`config.mk`:
```
export PLATFORM = asap7
export DESIGN_NAME = apb_slave_mux_wdog
export DESIGN_NICKNAME = d
export VERILOG_FILES = /design/src/rtl/apb_slave_mux_wdog.sv
export SDC_FILE = /design/constraint.sdc
export NUM_CORES = 1
export LEC_CHECK = 0
export ABC_AREA = 1
export BUFFER_PORTS_ARGS = -buffer_cell BUFx2_ASAP7_75t_R
export CAP_MARGIN = 0
export CORE_ASPECT_RATIO = 0.9
export CORE_MARGIN = 1
export CORE_UTILIZATION = 42
export CORNER = WC
export CTS_CLUSTER_DIAMETER = 40
export DETAILED_ROUTE_END_ITERATION = 10
export PLACE_DENSITY = 0.79
export SYNTH_ARGS = -nofsm -noshare
export SYNTH_HDL_FRONTEND = slang
export SYNTH_SLANG_ARGS = --single-unit
export TNS_END_PERCENT = 5
```
`constraint.sdc`:
```
# times in ps, capacitances in fF
create_clock -name PCLK -period 443 [get_ports PCLK]
set_input_delay 88.6 -clock PCLK [delete_from_list [all_inputs] [get_ports PCLK]]
set_output_delay 88.6 -clock PCLK [all_outputs]
set_load 10 [all_outputs]
```
`src/rtl/apb_slave_mux_wdog.sv`:
```
// rtl/apb_slave_mux_wdog.sv - APB slave response mux with wait-state watchdog and illegal-select detection
// Optional error status (ERR_COUNT, LAST_ERR_SLV) enabled by APB_MUX_ERR_STATUS_EN.
module apb_slave_mux_wdog #(
    parameter int NUM_SLAVES     = 5,
    parameter int DATA_W         = 32,
    parameter int TIMEOUT_CYCLES = 256
) (
    input  logic                         PCLK,
    input  logic                         PRESET,
    input  logic [NUM_SLAVES-1:0]        PSEL_VEC,
    input  logic                         PENABLE,
    input  logic [NUM_SLAVES-1:0]        PREADY_VEC,
    input  logic [NUM_SLAVES*DATA_W-1:0] PRDATA_VEC,
    input  logic [NUM_SLAVES-1:0]        PSLVERR_VEC,
    output logic                         PREADY,
    output logic [DATA_W-1:0]            PRDATA,
    output logic                         PSLVERR,
    output logic                         TIMEOUT_EVT,
    output logic [7:0]                   ERR_COUNT,
    output logic [3:0]                   LAST_ERR_SLV
);

    localparam bit WD_EN  = (TIMEOUT_CYCLES > 0);
    localparam int WCNT_W = WD_EN ? $clog2(TIMEOUT_CYCLES + 1) : 1;
    localparam logic [WCNT_W-1:0] LIMIT = WCNT_W'(WD_EN ? TIMEOUT_CYCLES - 1 : 0);

    typedef enum logic {IDLE, ABORT} state_t;

    state_t                state_q, state_d;
    logic [WCNT_W-1:0]     wcnt_q, wcnt_d;
    logic [NUM_SLAVES-1:0] prev_sel_q;
    logic                  timeout_evt_q;

    logic              sel_none, sel_legal, sel_illegal, sel_changed, stalled;
    logic              slv_ready, slv_err;
    logic [DATA_W-1:0] slv_data;

    always_comb begin
        sel_none    = (PSEL_VEC == '0);
        sel_legal   = ($countones(PSEL_VEC) == 1);
        sel_illegal = !sel_none && !sel_legal;
        slv_ready   = 1'b0;
        slv_err     = 1'b0;
        slv_data    = '0;
        for (int i = 0; i < NUM_SLAVES; i++) begin
            if (PSEL_VEC[i]) begin
                slv_ready = PREADY_VEC[i];
                slv_err   = PSLVERR_VEC[i];
                slv_data  = PRDATA_VEC[i*DATA_W +: DATA_W];
            end
        end
        // A select that moves to a different slave mid-transfer restarts the count
        sel_changed = (prev_sel_q != '0) && (PSEL_VEC != prev_sel_q);
        stalled     = sel_legal && PENABLE && !slv_ready;
    end

    always_comb begin
        state_d = state_q;
        wcnt_d  = wcnt_q;
        PREADY  = 1'b1;
        PSLVERR = 1'b0;
        PRDATA  = '0;
        case (state_q)
            IDLE: begin
                if (sel_legal) begin
                    PREADY  = slv_ready;
                    PSLVERR = slv_err;
                    PRDATA  = slv_data;
                end else if (sel_illegal) begin
                    PSLVERR = 1'b1;
                end
                if (!WD_EN || PREADY || sel_none || sel_changed) begin
                    wcnt_d = '0;
                end else if (stalled) begin
                    if (wcnt_q == LIMIT) begin
                        state_d = ABORT;
                        wcnt_d  = '0;
                    end else begin
                        wcnt_d = wcnt_q + WCNT_W'(1);
                    end
                end
            end
            ABORT: begin
                PSLVERR = 1'b1;
                state_d = IDLE;
                wcnt_d  = '0;
            end
            default: state_d = IDLE;
        endcase
    end

    always_ff @(posedge PCLK) begin
        if (PRESET) begin
            state_q       <= IDLE;
            wcnt_q        <= '0;
            prev_sel_q    <= '0;
            timeout_evt_q <= 1'b0;
        end else begin
            state_q       <= state_d;
            wcnt_q        <= wcnt_d;
            prev_sel_q    <= PSEL_VEC;
            timeout_evt_q <= (state_q == ABORT);
        end
    end

    assign TIMEOUT_EVT = timeout_evt_q;

`ifdef APB_MUX_ERR_STATUS_EN
    logic [7:0] err_count_q;
    logic [3:0] last_err_slv_q;
    logic [3:0] sel_idx;
    logic       err_inc;

    always_comb begin
        sel_idx = '0;
        for (int i = 0; i < NUM_SLAVES; i++) begin
            if (PSEL_VEC[i]) sel_idx = 4'(i);
        end
        err_inc = (state_q == ABORT) || (sel_illegal && PENABLE);
    end

    always_ff @(posedge PCLK) begin
        if (PRESET) begin
            err_count_q    <= '0;
            last_err_slv_q <= '0;
        end else begin
            if (err_inc && (err_count_q != 8'hFF)) err_count_q <= err_count_q + 8'd1;
            if (state_q == IDLE && state_d == ABORT) last_err_slv_q <= sel_idx;
        end
    end

    assign ERR_COUNT    = err_count_q;
    assign LAST_ERR_SLV = last_err_slv_q;
`else
    assign ERR_COUNT    = '0;
    assign LAST_ERR_SLV = '0;
`endif

endmodule

```
==> run_results.csv, run 1 <==
group,metric,value,unit
job,max_cap_viol_count,0,
grt,grt_overflow_total,0,
sta,drv_slew,0,
synthesis,async_flop_share,0,%
setup_path,worst-path-max-fanout,8,
sta,setup_viol,34,
synthesis,synth.cell_area,49.2,µm²
clock_network,cts_hold_buf,0,
routing,drc_errors,0,
sta,fin_crit,503,ps
clock_network,root_buffer,"BUFx4",
synthesis,ys_ff_latch,16,
clock_network,tritoncts.num_buffers,3,
sta,relSlewSlack,58.2,%
setup_path,arrival,415,ps
final_layout,area_growth,42.3,%
sta,fmax,1990,MHz
setup_path,crit_slowest_cell,"FAx1",
sta,skew,4.17,ps
synthesis,yosysTopAreaCell,"AOI21x1",
sta,setup_ws,-60.2,ps
final_layout,fin_cells,726,
power,power.leakage,906,nW
routing,drtAntennaViolNets,0,
routing,dr.pass1.iters,3,
clock_network,path_clk_slew,31,ps
setup_path,critPathLaunchType,"input port",
power,powerDensity,2820,nW/µm²
clock_network,clkSinkCount,16,
grt,grt_pass1_wl,2370,µm
setup_path,cpMostUsedCell,"BUFx6f",
sta,worst_slew_pin_slew,134,ps
floorplanning,io_pins,225,
routing,viasPerCell,6.84,
setup_path,endpoint_kind,"output pin",
synthesis,synth_top_area_share,17.6,%
final_layout,drive_above_1_share,52.5,%
grt,grt_usage,11.2,%
sta,hold_viol,0,
sta,fin_crit_sh,114,%
outcome,status,"finished, violations left",
synthesis,ys_warn_count,1,
routing,drt_iter0_markers,64,
routing,vias,4967,
placed_design,portBuffers,212,
synthesis,synthTopCellsByArea,"AOI21x1, BUFx2, OAI21x1, DFFHQNx1, OAI22x1",
clock_network,cts_tree,"built",
placed_design,dp_hpwl,1240,µm
sta,grt_setup_unrepaired,"true",
setup_path,critPathRequiredTime,354,ps
synthesis,yosysMostFrequentCell,"AOI21x1",
final_layout,finalNetCount,832,
clock_network,clockBufferDepth,2,
placed_design,gp_congestion,0.597,
setup_path,slowest_delay,67,ps
setup_path,crit_type,"in -> out",
outcome,violations,"setup timing",
routing,wl,1580,µm
clock_network,worst_skew_pair.late_latency,73,ps
floorplanning,start_util,43.4,%
floorplanning,num_rows,37,
floorplanning,dieWidth,13.4,µm
final_layout,final_core_util,61.8,%
power,power.total,0.197,mW
synthesis,synthDistinctLibCells,33,
floorplanning,die-area,164,µm²
min_path,hold_path.class,"in -> reg",
synthesis,syn_inst,451,
power,ir_worst_vdd,1.19,mV
clock_network,htreeDepth,1,
final_layout,antennaDiodeCount,0,
setup_path,path_cells,"BUFx12f > FAx1 > BUFx3 > AOI21x1 > BUFx6f > AND3x4 > OA211x2 > BUFx6f",
grt,grt_max_degree,37,
synthesis,syn_area_per_cell,0.109,µm²
floorplanning,fp.dieH,12.3,µm
routing,wl_per_cell,2.18,µm
grt,first_global_vias,4911,
synthesis,yosys-top-cells-count,"AOI21x1, BUFx2, INVx1, OAI21x1, AND3x1",
floorplanning,coreArea,113,µm²
placed_design,place_inst,712,
synthesis,synth_top_flop_cell,"DFFHQNx1",
synthesis,seq_area_frac_synth,9.49,%
-- layer usage --
layer	vias to the layer above	routed length, µm	track usage [%]
M1	1914	-	-
M3	432	716	22.6
M4	128	188	3.20
M2	2493	512	22.7
M7	-	0	0
M6	0	0	0
M5	0	164	6.32
-- cells by family after synthesis --
| family | count (synthesis) | share of synthesized area [%] |
|---|---|---|
| AO/OA/AOI/OAI | 187 | 46.1 |
| buffers and inverters | 140 | 19.2 |
| AND/OR/NAND/NOR | 93 | 20.5 |
| flip-flops | 16 | 9.49 |
| XOR/XNOR | 13 | 4.24 |
| adder cells (fa/ha/maj) | 1 | 0.415 |
| other | 1 | 0.0889 |
-- flip-flops by register name (all words and copies together), names as in the netlist --
signal	cells
state_q	1
wcnt_q	9
prev_sel_q	5
TIMEOUT_EVT	1
-- through the flow --
step           TNS (ps)  setup slack, ps  area [µm²]  hold slack, ps
2_1_floorplan      -930            -25.5        52.2            81.7
3_3_place_gp      -3613            -88.7        65.3            85.8
3_5_place_dp      -3771            -91.9        65.3            87.7
4_1_cts           -1761            -57.3        69.8            54.2
5_1_grt           -2232            -74.1        70.0            54.0
6_report          -1828            -60.2        70.0            53.4
-- cells in the final DEF, fill, tap and decap left out, drive strengths merged --
| master | n |
|---|---|
| INV | 56 |
| OR3 | 3 |
| AND2 | 4 |
| DFFHQN | 16 |
| OAI21 | 44 |
| OA211 | 33 |
| OR4 | 1 |
| NOR2 | 20 |
| AND3 | 39 |
| XOR2 | 12 |
| OR2 | 1 |
| FA | 1 |
| XNOR2 | 1 |
| AOI21 | 74 |
| AND4 | 3 |
| NOR3 | 8 |
| OAI22 | 32 |
| AO21 | 1 |
| NAND3 | 6 |
| TIELO | 12 |
| BUF | 271 |
| OA21 | 3 |
| NAND2 | 11 |
-- report_power, final --
group          switching [mW]  internal, mW
Clock                  0.0111        0.0127
Sequential           0.000446        0.0341
Combinational          0.0761        0.0618
-- path summary, 6_finish.rpt --
check | startpoint | end | slack (ps) | cells past startpoint
worst min register to register | wcnt_q[8]$_SDFFE_PP0P_ | wcnt_q[8]$_SDFFE_PP0P_ | 88 | 1
worst min-delay path | PRESET | TIMEOUT_EVT$_SDFF_PP0_ | 53 | 2
worst max register to register | wcnt_q[0]$_SDFFE_PP0P_ | wcnt_q[1]$_SDFFE_PP0P_ | 77 | 7
worst max-delay path | PSEL_VEC[1] | PRDATA[15] | -60 | 8
-- layout make-up --
| cell class | instances | area (µm²) |
|---|---|---|
| tap | 74 | 2.16 |
| tie | 12 | 0.525 |
| multi-input combinational | 297 | 35.7 |
| timing repair buffer | 267 | 24.0 |
| fill | 559 | 43.3 |
| sequential | 16 | 4.67 |
| clock buffer | 4 | 0.423 |
| inverter | 56 | 2.54 |
-- what timing repair did --
action                                  in CTS  in global routing
setup buffers                                6                  1
endpoints found under the setup margin      43                 35
pin swaps                                   29                  8
gates cloned                                 3                  0
resized for setup                          116                  6
-- worst max-delay path, delay by kind of cell --
| kind | cells | cell delay [ps] |
|---|---|---|
| AOI/OAI and AO/OA | 2 | 76 |
| buffers and inverters | 4 | 130 |
| and+or+nand+nor | 1 | 48 |
| adders and majority gates | 1 | 67 |
Power figures use the tool's default switching activity.
==> run 2: changes to the inputs <==
--- a/config.mk
+++ b/config.mk
@@ -12,9 +12,8 @@
 export CORE_MARGIN = 1
 export CORE_UTILIZATION = 42
 export CORNER = WC
-export CTS_CLUSTER_DIAMETER = 40
 export DETAILED_ROUTE_END_ITERATION = 10
-export PLACE_DENSITY = 0.79
+export PLACE_DENSITY_LB_ADDON = 0.3
 export SYNTH_ARGS = -nofsm -noshare
 export SYNTH_HDL_FRONTEND = slang
 export SYNTH_SLANG_ARGS = --single-unit
==> run 2 against run 1 <==
The flow still finishes with violations (setup timing); global-route usage shrank 0.19 points; clock-buffer cell count is the same; flip-flop and latch count is the same; utilization shrank 0.71 points; cell count shrank 1.4%; critical path type unchanged; largest power group unchanged.
==> run_results.csv, run 2 (synthesized netlist as in run 1, its figures left out) <==
group,metric,value,unit
min_path,hold_end,"prev_sel_q[1]$_SDFF_PP0_",
clock_network,cts_tree,"built",
setup_path,critPathLaunchType,"input port",
clock_network,root_buffer,"BUFx4",
setup_path,worst-path-max-fanout,8,
routing,drt_iter0_markers,48,
final_layout,reg_top3,"wcnt_q: 9 flops, prev_sel_q: 5 flops",
placed_design,place_inst,707,
final_layout,fillers,635,
sta,drv_slew,0,
setup_path,endpoint_kind,"output pin",
floorplanning,dieWidth,13.4,µm
power,powerDensity,2810,nW/µm²
power,ir_worst_vdd,0.991,mV
grt,grt_pass1_wl,2330,µm
setup_path,crit_type,"in -> out",
routing,drtAntennaViolNets,0,
placed_design,portBuffers,212,
floorplanning,start_util,43.4,%
placed_design,dp_hpwl,1210,µm
setup_path,rrSetupSlack,75,ps
min_path,hold_depth,2,
routing,vias,4876,
clock_network,worst_skew_pair.late_latency,73,ps
final_layout,finalNetCount,822,
final_layout,final_cell_mix,"BUFx2, AOI21x1, INVx1",
min_path,hold_path.class,"in -> reg",
floorplanning,die-area,164,µm²
sta,relSlewSlack,51.7,%
outcome,status,"finished, violations left",
sta,grt_setup_unrepaired,"true",
setup_path,critPathRequiredTime,354,ps
final_layout,layout_commonest_cell,"BUFx2",
floorplanning,io_pins,225,
final_layout,largest_reg_flops,9,
final_layout,fin_cells,716,
routing,dr.pass1.iters,4,
clock_network,path_clk_slew,31,ps
job,max_cap_viol_count,0,
sta,fin_crit,497,ps
min_path,hold_start,"PRESET",
floorplanning,fp.dieH,12.3,µm
sta,fmax,2010,MHz
routing,wl,1510,µm
sta,holdWs,57.0,ps
routing,wl_per_cell,2.11,µm
sta,setup_viol,34,
placed_design,gp_congestion,0.570,
clock_network,htreeDepth,1,
final_layout,antennaDiodeCount,0,
clock_network,cts_hold_buf,0,
setup_path,r2r_end,"wcnt_q[4]$_SDFFE_PP0P_",
routing,viasPerCell,6.81,
floorplanning,coreArea,113,µm²
grt,grt_usage,11.0,%
routing,wl_m2,550,µm
routing,wl_m3,653,µm
sta,setup_ws,-53.8,ps
sta,fin_crit_sh,112,%
setup_path,arrival,408,ps
routing,dr_wl_m4,172,µm
clock_network,clockBufferDepth,2,
final_layout,area_growth,40.6,%
power,power.leakage,893,nW
grt,grt_overflow_total,0,
setup_path,regToRegStartpoint,"wcnt_q[0]$_SDFFE_PP0P_",
sta,skew,3.84,ps
sta,worst_slew_pin_slew,154,ps
outcome,violations,"setup timing",
routing,drc_errors,0,
grt,first_global_vias,4770,
final_layout,top_register,"wcnt_q",
clock_network,tritoncts.num_buffers,3,
final_layout,drive_above_1_share,51.7,%
clock_network,clkSinkCount,16,
sta,hold_viol,0,
floorplanning,num_rows,37,
setup_path,rr_worst_depth,7,
grt,grt_max_degree,28,
-- run 2: worst max-delay path by stage --
stage                 from         end  slack (ps)  depth (start not counted)
2_1_floorplan  PSEL_VEC[2]  PRDATA[23]         -25                          8
3_3_place_gp   PSEL_VEC[3]   PRDATA[0]         -88                          6
3_5_place_dp   PSEL_VEC[3]   PRDATA[0]         -94                          6
4_1_cts        PSEL_VEC[3]  PRDATA[21]         -46                          7
5_1_grt        PSEL_VEC[3]  PRDATA[21]         -67                          7
6_report       PSEL_VEC[3]  PRDATA[21]         -54                          7
-- run 2: power by group --
group / internal, mW / switching, mW
sequential: 0.0341 / 0.000454
combinational: 0.0599 / 0.0750
clock: 0.0127 / 0.0110
total: 0.107 / 0.0865
-- run 2: cell type report --
cell class                      count  area [µm²]  share of cell area [%]
Inverter                           56        2.55                    3.69
Tie cell                           12       0.525                   0.759
Multi-Input combinational cell    297        35.7                    51.6
Clock buffer                        4       0.423                   0.611
Sequential cell                    16        4.67                    6.75
Timing Repair Buffer              257        23.2                    33.5
Tap cell                           74        2.16                    3.12
-- run 2: routing by layer --
metal / part of all wire [%] / global-route usage, % / vias to the layer above
M7: 0 / 0 / -
M6: 0 / 0 / 0
M5: 9.1 / 4.94 / 0
M4: 11 / 3.11 / 116
M3: 43 / 20.8 / 408
M2: 36 / 25.1 / 2458
M1: - / - / 1894
-- run 2: critical path: stages --
cell and delay [ps]:
BUFx12f 20, FAx1 77, AOI21x1 29, BUFx6f 37
AND3x4 50, OA211x2 64, BUFx6f 38
-- run 2: repair_timing --
item / CTS / global route
setup buffers: 2 / 0
endpoints found under the setup margin: 41 / 34
gates resized for setup: 117 / 1
cloned: 3 / 0
pin swaps: 11 / 3
hold endpoints to repair: 0 / 0
-- run 2: metrics by stage --
step / setup TNS (ps) / worst slack [ps] / total power [mW] / instance area [µm²] / util, %
3_5_place_dp: -3857 / -93.9 / 0.159 / 64.9 / 57.2
6_report: -1589 / -53.8 / 0.194 / 69.2 / 61.1
3_3_place_gp: -3620 / -88.2 / 0.158 / 64.9 / 57.2
5_1_grt: -2046 / -66.6 / 0.201 / 69.2 / 61.1
2_1_floorplan: -930 / -25.5 / 0.135 / 52.2 / -
4_1_cts: -1412 / -46.4 / 0.194 / 69.1 / 61.0
